<file path="src/rtl/piso_scan_ctrl_pkg.sv">
`default_nettype none
// ============================================================================
// Module  : piso_scan_pkg
// Desc    : Shared types and helpers for the PISO chain scan controller:
//           FSM state encoding, counter width helpers, divider legality check.
// Rev     : 1.0  initial release
// ============================================================================
package piso_scan_pkg;

  typedef enum logic [2:0] {
    IDLE     = 3'd0,
    LOAD     = 3'd1,
    SHIFT_LO = 3'd2,
    SHIFT_HI = 3'd3,
    DONE     = 3'd4
  } state_e;

  // Chain word width for a given number of 8-bit chips.
  function automatic int chain_width(input int num_chips);
    return 8 * num_chips;
  endfunction

  // Bit counter must be able to hold the value W itself.
  function automatic int bit_cnt_w(input int w);
    return $clog2(w + 1);
  endfunction

  // Phase timer width; never narrower than one bit.
  function automatic int tick_w(input int half);
    return (half <= 1) ? 1 : $clog2(half);
  endfunction

  // The shift clock needs an even divider of at least 2 for a 50% duty cycle.
  function automatic bit clk_div_ok(input int div);
    return (div >= 2) && ((div % 2) == 0);
  endfunction

endpackage
`default_nettype wire

</file>
<file path="src/rtl/piso_scan_ctrl_if.sv">
`default_nettype none
// ============================================================================
// Module  : piso_scan_ctrl_if
// Desc    : Bundle of the scan request, PISO chain pins and parallel result.
//           slave  = the scan controller
//           master = its environment (register side and the chain itself)
// Rev     : 1.0  initial release
// ============================================================================
interface piso_scan_ctrl_if #(
  parameter int NUM_CHIPS = 2
);
  localparam int W = 8 * NUM_CHIPS;

  logic         start;
  logic         serial_in;
  logic         sclk;
  logic         shld_n;
  logic         clk_inh;
  logic         busy;
  logic         data_valid;
  logic [W-1:0] data_out;
  logic         changed;

  modport slave (
    input  start, serial_in,
    output sclk, shld_n, clk_inh, busy, data_valid, data_out, changed
  );

  modport master (
    output start, serial_in,
    input  sclk, shld_n, clk_inh, busy, data_valid, data_out, changed
  );

endinterface
`default_nettype wire

</file>
<file path="src/rtl/piso_scan_ctrl_tick.sv">
`default_nettype none
// ============================================================================
// Module  : piso_scan_tick
// Desc    : Half-period phase timer. tc is high on the last cycle of each
//           HALF-cycle phase; restart forces the next cycle to be the first
//           cycle of a fresh phase.
// Rev     : 1.0  initial release
// ============================================================================
module piso_scan_tick
  import piso_scan_pkg::*;
#(
  parameter int HALF = 2
) (
  input  wire  clk,
  input  wire  rst,
  input  wire  restart,
  output logic tc
);

  localparam int CW = tick_w(HALF);

  logic [CW-1:0] cnt_q;
  logic [CW-1:0] cnt_d;

  assign tc = (cnt_q == CW'(HALF - 1));

  // Next phase count: wrap at terminal count or on a state change.
  always_comb begin
    cnt_d = cnt_q + CW'(1);
    if (restart || tc) begin
      cnt_d = '0;
    end
  end

  // Phase counter register.
  always_ff @(posedge clk or posedge rst) begin
    if (rst) begin
      cnt_q <= '0;
    end else begin
      cnt_q <= cnt_d;
    end
  end

endmodule
`default_nettype wire

</file>
<file path="src/rtl/piso_scan_ctrl.sv">
`default_nettype none
// ============================================================================
// Module  : piso_scan_ctrl
// Desc    : Sequencer for a daisy chain of HC165-style 8-bit PISO registers.
//           Generates load pulse and divided shift clock, captures the serial
//           stream (first bit -> MSB) and presents it with a one-cycle strobe.
//           All outputs are registered decodes of the current state, so pins
//           trail the FSM by one clk cycle.
//           Optional macro PISO_SCAN_CHANGE_EN: builds the change detector
//           driving `changed`; otherwise `changed` is tied low.
// Rev     : 1.0  initial release
// ============================================================================
module piso_scan_ctrl
  import piso_scan_pkg::*;
#(
  parameter int NUM_CHIPS = 2,
  parameter int CLK_DIV   = 4
) (
  input wire               clk,
  input wire               rst,
  piso_scan_ctrl_if.slave  bus
);

  localparam int W    = chain_width(NUM_CHIPS);
  localparam int HALF = CLK_DIV / 2;
  localparam int BCW  = bit_cnt_w(W);

  if (!clk_div_ok(CLK_DIV)) begin : g_div_check
    $error("piso_scan_ctrl: CLK_DIV must be even and >= 2");
  end

  state_e         state_q, state_d;
  logic           load_hi_q, load_hi_d;
  logic [BCW-1:0] bit_cnt_q, bit_cnt_d;
  logic [W-1:0]   cap_q, cap_d;

  logic           sclk_q, sclk_d;
  logic           shld_n_q, shld_n_d;
  logic           clk_inh_q, clk_inh_d;
  logic           busy_q, busy_d;
  logic           data_valid_q, data_valid_d;
  logic [W-1:0]   data_out_q, data_out_d;

  logic           tc;
  logic           state_chg;
  logic [BCW-1:0] bit_cnt_inc;

  assign state_chg   = (state_d != state_q);
  assign bit_cnt_inc = bit_cnt_q + BCW'(1);

  piso_scan_tick #(
    .HALF (HALF)
  ) u_tick (
    .clk     (clk),
    .rst     (rst),
    .restart (state_chg),
    .tc      (tc)
  );

  // FSM next state, load phase, bit count and capture shift register.
  always_comb begin
    state_d   = state_q;
    load_hi_d = load_hi_q;
    bit_cnt_d = bit_cnt_q;
    cap_d     = cap_q;
    unique case (state_q)
      IDLE: begin
        if (bus.start) begin
          state_d   = LOAD;
          load_hi_d = 1'b0;
          bit_cnt_d = '0;
        end
      end
      LOAD: begin
        if (tc) begin
          if (!load_hi_q) begin
            load_hi_d = 1'b1;
          end else begin
            load_hi_d = 1'b0;
            state_d   = SHIFT_LO;
          end
        end
      end
      SHIFT_LO: begin
        // Sample on the last low cycle: the chain has settled since the
        // previous rising edge and the next edge has not happened yet.
        if (tc) begin
          cap_d     = {cap_q[W-2:0], bus.serial_in};
          bit_cnt_d = bit_cnt_inc;
          state_d   = (bit_cnt_inc == BCW'(W)) ? DONE : SHIFT_HI;
        end
      end
      SHIFT_HI: begin
        if (tc) begin
          state_d = SHIFT_LO;
        end
      end
      DONE: begin
        state_d = IDLE;
      end
      default: begin
        state_d = IDLE;
      end
    endcase
  end

  // Output decode of the current state, registered below.
  always_comb begin
    sclk_d       = ((state_q == LOAD) && load_hi_q) || (state_q == SHIFT_HI);
    shld_n_d     = (state_q != LOAD);
    clk_inh_d    = (state_q == IDLE) || (state_q == DONE);
    busy_d       = (state_q == LOAD) || (state_q == SHIFT_LO) ||
                   (state_q == SHIFT_HI);
    data_valid_d = (state_q == DONE);
    data_out_d   = (state_q == DONE) ? cap_q : data_out_q;
  end

`ifdef PISO_SCAN_CHANGE_EN
  logic changed_q;
  logic changed_d;

  // Change flag: compare the fresh capture against the word it replaces.
  always_comb begin
    changed_d = (state_q == DONE) && (cap_q != data_out_q);
  end

  assign bus.changed = changed_q;
`else
  assign bus.changed = 1'b0;
`endif

  // FSM state, datapath and registered outputs.
  always_ff @(posedge clk or posedge rst) begin
    if (rst) begin
      state_q      <= IDLE;
      load_hi_q    <= 1'b0;
      bit_cnt_q    <= '0;
      cap_q        <= '0;
      sclk_q       <= 1'b0;
      shld_n_q     <= 1'b1;
      clk_inh_q    <= 1'b1;
      busy_q       <= 1'b0;
      data_valid_q <= 1'b0;
      data_out_q   <= '0;
`ifdef PISO_SCAN_CHANGE_EN
      changed_q    <= 1'b0;
`endif
    end else begin
      state_q      <= state_d;
      load_hi_q    <= load_hi_d;
      bit_cnt_q    <= bit_cnt_d;
      cap_q        <= cap_d;
      sclk_q       <= sclk_d;
      shld_n_q     <= shld_n_d;
      clk_inh_q    <= clk_inh_d;
      busy_q       <= busy_d;
      data_valid_q <= data_valid_d;
      data_out_q   <= data_out_d;
`ifdef PISO_SCAN_CHANGE_EN
      changed_q    <= changed_d;
`endif
    end
  end

  assign bus.sclk       = sclk_q;
  assign bus.shld_n     = shld_n_q;
  assign bus.clk_inh    = clk_inh_q;
  assign bus.busy       = busy_q;
  assign bus.data_valid = data_valid_q;
  assign bus.data_out   = data_out_q;

endmodule
`default_nettype wire

</file>
<file path="src/flat_wrapper.sv">
// flat-port wrapper written by rule: the top's interface ports become plain ports
module piso_scan_ctrl_flat import piso_scan_pkg::*;
#(
  parameter int NUM_CHIPS = 2,
  parameter int CLK_DIV   = 4
)
  (clk, rst, bus_start, bus_serial_in, bus_sclk, bus_shld_n, bus_clk_inh, bus_busy, bus_data_valid, bus_data_out, bus_changed);
  piso_scan_ctrl_if #(.NUM_CHIPS(NUM_CHIPS)) bus_i ();
  input wire clk;
  input wire rst;
  input wire logic [$bits(bus_i.start)-1:0] bus_start;
  input wire logic [$bits(bus_i.serial_in)-1:0] bus_serial_in;
  output wire logic [$bits(bus_i.sclk)-1:0] bus_sclk;
  output wire logic [$bits(bus_i.shld_n)-1:0] bus_shld_n;
  output wire logic [$bits(bus_i.clk_inh)-1:0] bus_clk_inh;
  output wire logic [$bits(bus_i.busy)-1:0] bus_busy;
  output wire logic [$bits(bus_i.data_valid)-1:0] bus_data_valid;
  output wire logic [$bits(bus_i.data_out)-1:0] bus_data_out;
  output wire logic [$bits(bus_i.changed)-1:0] bus_changed;
  assign bus_i.start = bus_start;
  assign bus_i.serial_in = bus_serial_in;
  assign bus_sclk = bus_i.sclk;
  assign bus_shld_n = bus_i.shld_n;
  assign bus_clk_inh = bus_i.clk_inh;
  assign bus_busy = bus_i.busy;
  assign bus_data_valid = bus_i.data_valid;
  assign bus_data_out = bus_i.data_out;
  assign bus_changed = bus_i.changed;
  piso_scan_ctrl #(.NUM_CHIPS(NUM_CHIPS), .CLK_DIV(CLK_DIV)) u_core (.clk(clk), .rst(rst), .bus(bus_i));
endmodule
</file>
<file path="config.mk">
export PLATFORM = ihp-sg13g2
export DESIGN_NAME = piso_scan_ctrl_flat
export DESIGN_NICKNAME = d
export VERILOG_FILES = /design/src/rtl/piso_scan_ctrl_pkg.sv /design/src/rtl/piso_scan_ctrl_if.sv /design/src/rtl/piso_scan_ctrl_tick.sv /design/src/rtl/piso_scan_ctrl.sv /design/src/flat_wrapper.sv
export SDC_FILE = /design/constraint.sdc
export NUM_CORES = 1
export LEC_CHECK = 0
export BUFFER_PORTS_ARGS = -buffer_cell sg13g2_buf_2
export CAP_MARGIN = 20
export CORE_AREA = 20 20 140 143
export DETAILED_ROUTE_END_ITERATION = 16
export DIE_AREA = 0 0 160 163
export GPL_TIMING_DRIVEN = 1
export HOLD_SLACK_MARGIN = 0.08
export SLEW_MARGIN = 40
export SYNTH_ARGS = -nofsm -noshare
export SYNTH_HDL_FRONTEND = slang
export SYNTH_HIERARCHICAL = 1
export SYNTH_SLANG_ARGS = --single-unit
</file>
<file path="constraint.sdc">
create_clock -name clk -period 2.9 [get_ports clk]
set_input_delay 0.435 -clock clk [delete_from_list [all_inputs] [get_ports clk]]
set_output_delay 0.435 -clock clk [all_outputs]
set_load 0.02 [all_outputs]
</file>
==> results of run 1 <==
[where the power goes]
part	internal (W)	total, W	switching [W]
logic	0.00000684	0.0000166	0.00000972
registers	0.000859	0.000863	0.00000373
clock network	0.000115	0.000249	0.000133
[layout by cell type, fill, tap and decap left out, types with 2 or more instances in the layout]
cell type | netlist | final
nor2_1 | 8 | 8
nand2_1 | 6 | 6
xnor2_1 | 3 | 3
buf_2 | 0 | 24
dfrbpq_1 | 47 | 47
mux2_1 | 24 | 24
mux2_2 | 8 | 8
buf_1 | 2 | 12
nor2_2 | 2 | 2
nand3_1 | 5 | 5
buf_4 | 2 | 9
and2_1 | 2 | 2
nand3b_1 | 2 | 2
nor3_1 | 6 | 6
o21ai_1 | 5 | 5
a21oi_1 | 3 | 3
inv_1 | 11 | 12
[final cells by class]
class,count,area share (%)
multi-input cells,78,26.7
repair buffers,36,7.95
clock buffers,9,3.41
flip-flops and latches,47,60.0
tie cells,1,0.189
inverters,11,1.56
clock inverters,1,0.142
[cells by family after synthesis]
logic type	after synthesis	share of synthesized area (%)
multiplexers	32	16.9
AO/OA/AOI/OAI	8	2.06
other	1	0.206
AND/OR/NAND/NOR	35	8.89
XOR/XNOR	3	1.23
buffers and inverters	18	5.55
flip-flops	47	65.2
[synthesized netlist by cell type, drive strengths merged]
cell     n
mux2    32
nand3    5
xnor2    3
nor4     1
inv     11
tielo    1
or4      1
nor3     6
nor2b    1
and2     2
dfrbpq  47
nand2    6
buf      7
o21ai    5
nor2    10
or3      1
nand3b   2
a21oi    3
[metrics by stage]
step	instance area, sq um	hold WS (ps)	std cells	worst slack [ps]
4_1_cts	3840	299	183	1610
5_1_grt	3840	317	183	1540
3_3_place_gp	3700	286	173	1620
6_report	3840	297	183	1630
2_1_floorplan	3530	269	144	1450
3_5_place_dp	3700	289	173	1600
[metal layers]
layer	GRT usage, %	part of all wire (%)	up-vias	wire (microns)
Metal1	-	-	598	-
Metal2	6.78	54	471	2500
Metal3	4.07	45	8	2100
Metal4	0	0.75	0	35
Metal5	0	0	-	0
[path summary, 6_finish.rpt]
path | endpoint | slack [ps] | depth (start not counted)
max reg2reg | u_core/cap_q[10]$_DFFE_PP0P_ | 1630 | 4
max in group asynchronous | u_core/cap_q[13]$_DFFE_PP0P_ | 1850 | 4
min reg2reg | u_core/bit_cnt_q[4]$_DFFE_PP0P_ | 300 | 1
min in group asynchronous | u_core/u_tick/tc$_DFF_PP0_ | 410 | 2
min | u_core/bit_cnt_q[4]$_DFFE_PP0P_ | 300 | 1
max | u_core/cap_q[10]$_DFFE_PP0P_ | 1630 | 4
[registers in the layout, summed over array words and instances, names as in the netlist]
signal / cells
u_core/bit_cnt_q: 5
u_core/bus.busy: 1
u_core/bus.clk_inh: 1
u_core/bus.data_out: 16
u_core/bus.data_valid: 1
u_core/bus.sclk: 1
u_core/bus.shld_n: 1
u_core/cap_q: 16
u_core/load_hi_q: 1
u_core/state_q: 3
u_core/u_tick/tc: 1
[critical path, stage by stage, from the launching register on]
cell,delay (ps)
dfrbpq_1,250
nand3b_1,270
nor2_2,170
buf_1,240
mux2_2,230
==> flow_metrics.tcl, run 1 <==
set metrics [dict create \
    syn_nets 148 \
    report.power.total_w 0.00113 \
    coreArea_sq_mm 0.0140 \
    yosys-top-cells-area "dfrbpq_1 (65%), mux2_1 (12%), mux2_2 (4.5%), inv_1 (1.7%), nor2_1 (1.6%)" \
    drt-initial-drc-count 43 \
    grt.total_usage_pct 2.62 \
    gr-total-overflow 0 \
    clockBufferDepth 2 \
    dp_hpwl_microns 3460 \
    htree_levels 3 \
    first_pass_iters 4 \
    die_w_microns 160 \
    cts_setup_buffers 0 \
    fanout_violations 0 \
    cts-root-buf "buf_4" \
    outcome "complete, no violations" \
    multiInputGateArea_sq_mm 0.00103 \
    die_h_microns 163 \
    viasPerCell 5.89 \
    p_per_area_mw_per_mm2 294 \
    synthesis.area_sq_mm 0.00353 \
    synth_area_leader_cell "dfrbpq_1" \
    n_antenna_cell 0 \
    num_rows 31 \
    critPathMaxFanout 8 \
    hp-start "u_core/bit_cnt_q[4]$_DFFE_PP0P_" \
    synth_top_cell_area_share_pct 65.2 \
    ys_ff_latch 47 \
    worst_pin_slew_ps 258 \
    drv_slew 0 \
    io_pins 26 \
    ir_worst_vdd_mv 5.43 \
    clkLatencyLatePin_ps 230 \
    start_kind "register" \
    crit_arrival_ps 1380 \
    cp-end-kind "register" \
    skew_ps 5.52 \
    worst_r2r_startpoint "u_core/state_q[1]$_DFF_PP0_" \
    antenna_found_initial 0 \
    port_buffers 24 \
    cap_viol_max_count 0 \
    seq_area_frac_synth_pct 65.2 \
    layout-drive-gt1-share_pct 23.5 \
    min_path_type "register to register" \
    relSlewSlack_pct 89.7 \
    n_tap_cell 0 \
    clk_pin_slew_worst_paths_ps 50 \
    drt-wirelength-per-cell_microns 25.3 \
    synth_cell_types 23 \
    area_growth_pct 8.63 \
    grt_max_degree 9 \
    die_area_sq_mm 0.0261 \
    critPathLaunch "u_core/state_q[1]$_DFF_PP0_" \
    finalCoreUtilization_pct 27.4 \
    cts_hold_buf 0 \
    worstSetupPathType "register to register" \
    timing.setup.tns_ps 0 \
    cts_tree "done" \
    cts-buffers-inserted 9 \
    drcViolationCount 0 \
    period_share_pct 43.9 \
    ys_warn_count 5 \
    synthesis.instances 144 \
    cts_resized 0 \
    n_fill_cell 933 \
    max_freq_mhz 785 \
    hold_viol 0 \
    ant_nets 0 \
    leakage_nw 654 \
    clkSinkCount 47 \
    rsz0062_at_grt "false" \
    seq_area_sq_mm 0.00230 \
    initial_utilization_pct 25.2 \
    finalSetupViolCount 0 \
    vias 1077 \
    final_nets 188 \
    syn_area_per_cell_sq_um 24.5 \
    period_minus_slack_ps 1270 \
    cp_data_required_time_ps 3010 \
    grt_pass1_vias 1144 \
    grt_pass1_wl_microns 7360 \
    drt-total-wl_microns 4640 \
    place_congestion 0.472 \
]
Note: power is estimated with default switching activity, not from simulation.
==> inputs of run 2 (changes only) <==
==> constraint.sdc (replaced) <==
create_clock -name clk -period 1.31 [get_ports clk]
set_input_delay 0.1965 -clock clk [delete_from_list [all_inputs] [get_ports clk]]
set_output_delay 0.1965 -clock clk [all_outputs]
set_load 0.02 [all_outputs]
==> flow_metrics.tcl, run 2 (same netlist as run 1, synthesis figures left out) <==
set metrics [dict create \
    outcome "complete, no violations" \
    cts_resized 0 \
    n_tap_cell 0 \
    fin_ws_ps 226 \
    crit_buf_inv 1 \
    report.power.total_w 0.00249 \
    max_freq_mhz 923 \
    finalSetupViolCount 0 \
    drv_slew 0 \
    start_kind "register" \
    die_w_microns 160 \
    grt_pass1_vias 1207 \
    num_rows 31 \
    timing.setup.tns_ps 0 \
    clk_pin_slew_worst_paths_ps 40 \
    critPathMaxFanout 8 \
    cts-root-buf "buf_4" \
    cp_top_family "simple AND/OR/NAND/NOR gates" \
    layout_commonest_cell "dfrbpq_1" \
    hold_viol 0 \
    cp_data_required_time_ps 1420 \
    worst_pin_slew_ps 244 \
    clkSinkCount 47 \
    io_pins 26 \
    place_congestion 0.469 \
    cp-end-kind "register" \
    period_minus_slack_ps 1080 \
    dp_slack_ps 218 \
    ant_nets 0 \
    grt_pass1_wl_microns 7730 \
    drt-total-wl_microns 4870 \
    antenna_found_initial 0 \
    n_antenna_cell 0 \
    drcViolationCount 0 \
    cts_setup_buffers 0 \
    min_path_type "primary input to async pin" \
    rsz0062_at_grt "false" \
    drt-initial-drc-count 34 \
    slowest_delay_ps 230 \
    final_cell_mix "dfrbpq_1 (47), buf_2 (27), mux2_1 (24), inv_1 (12), buf_1 (10)" \
    drt-wirelength-per-cell_microns 26.3 \
    cap_viol_max_count 0 \
    clkLatencyLatePin_ps 220 \
    first_pass_iters 4 \
    grt_max_degree 9 \
    area_growth_pct 9.66 \
    stdcell_area_sq_mm 0.00387 \
    vias 1090 \
    layout-drive-gt1-share_pct 25.4 \
    clockBufferDepth 2 \
    die_h_microns 163 \
    wl_metal3_microns 2270 \
    leakage_nw 653 \
    ir_worst_vdd_mv 4.88 \
    worstSetupPathType "register to register" \
    fanout_violations 0 \
    die_area_sq_mm 0.0261 \
    relSlewSlack_pct 90.3 \
    viasPerCell 5.89 \
    cp_slowest_cell "dfrbpq_1" \
    finalCoreUtilization_pct 27.6 \
    final_nets 190 \
    gr-total-overflow 0 \
    cts_hold_buf 0 \
    port_buffers 24 \
    dr_wl_metal4_microns 121 \
    p_per_area_mw_per_mm2 643 \
    period_share_pct 82.7 \
    grt.total_usage_pct 2.73 \
    post_dp_cell_area_sq_mm 0.00374 \
    crit_arrival_ps 1190 \
    reg2reg_slack_ps 230 \
    initial_utilization_pct 25.2 \
    coreArea_sq_mm 0.0140 \
    cts_tree "done" \
    htree_levels 3 \
    path_cells "nor2_1 > nand2_1 > buf_1 > mux2_1" \
    dp_hpwl_microns 3680 \
    skew_ps 5.01 \
    cts-buffers-inserted 9 \
    n_fill_cell 934 \
    metal2_length_microns 2480 \
]
## run 2: changes by cell type in the layout (fill, tap and decap cells not counted)
cell	before	now
buf_2	24	27
buf_1	12	10
buf_8	0	1
## run 2: where the power goes
part,switching [W],internal [W]
Clock,0.000283,0.000254
Combinational,0.0000227,0.0000182
Sequential,0.00000860,0.00190
## run 2: worst paths after layout
path	start	end	cells past startpoint
min	rst	u_core/u_tick/tc$_DFF_PP0_	2
min in group clk	bus_serial_in	u_core/cap_q[0]$_DFFE_PP0P_	2
max	u_core/state_q[1]$_DFF_PP0_	u_core/bus.data_out[4]$_DFFE_PP0P_	4
max reg2reg	u_core/state_q[1]$_DFF_PP0_	u_core/bus.data_out[4]$_DFFE_PP0P_	4
max in group asynchronous	rst	u_core/bus.data_out[7]$_DFFE_PP0P_	3
min reg2reg	u_core/state_q[0]$_DFF_PP0_	u_core/bus.shld_n$_DFF_PP1_	1
## run 2: metrics by stage
| stage | hold slack, ps | std cells |
|---|---|---|
| finish | 167 | 185 |
| global route | 140 | 185 |
| CTS | 150 | 185 |
| floorplan | 269 | 144 |
| global placement | 281 | 175 |
| detailed placement | 287 | 175 |
## run 2: cell type report
class	instances	area, sq um	share of cell area (%)
Multi-Input combinational cell	78	1030	26.5
Clock buffer	9	131	3.37
Sequential cell	47	2300	59.5
Timing Repair Buffer	38	341	8.81
Inverter	11	59.9	1.55
Clock inverter	1	5.44	0.141
Tie cell	1	7.26	0.187
## run 2: routing by layer
layer / up-vias / part of all wire [%] / GRT usage, %
Metal4: 0 / 2.5 / 0
Metal1: 602 / - / -
Metal3: 11 / 47 / 4.57
Metal2: 477 / 51 / 6.60
Metal5: - / 0 / 0
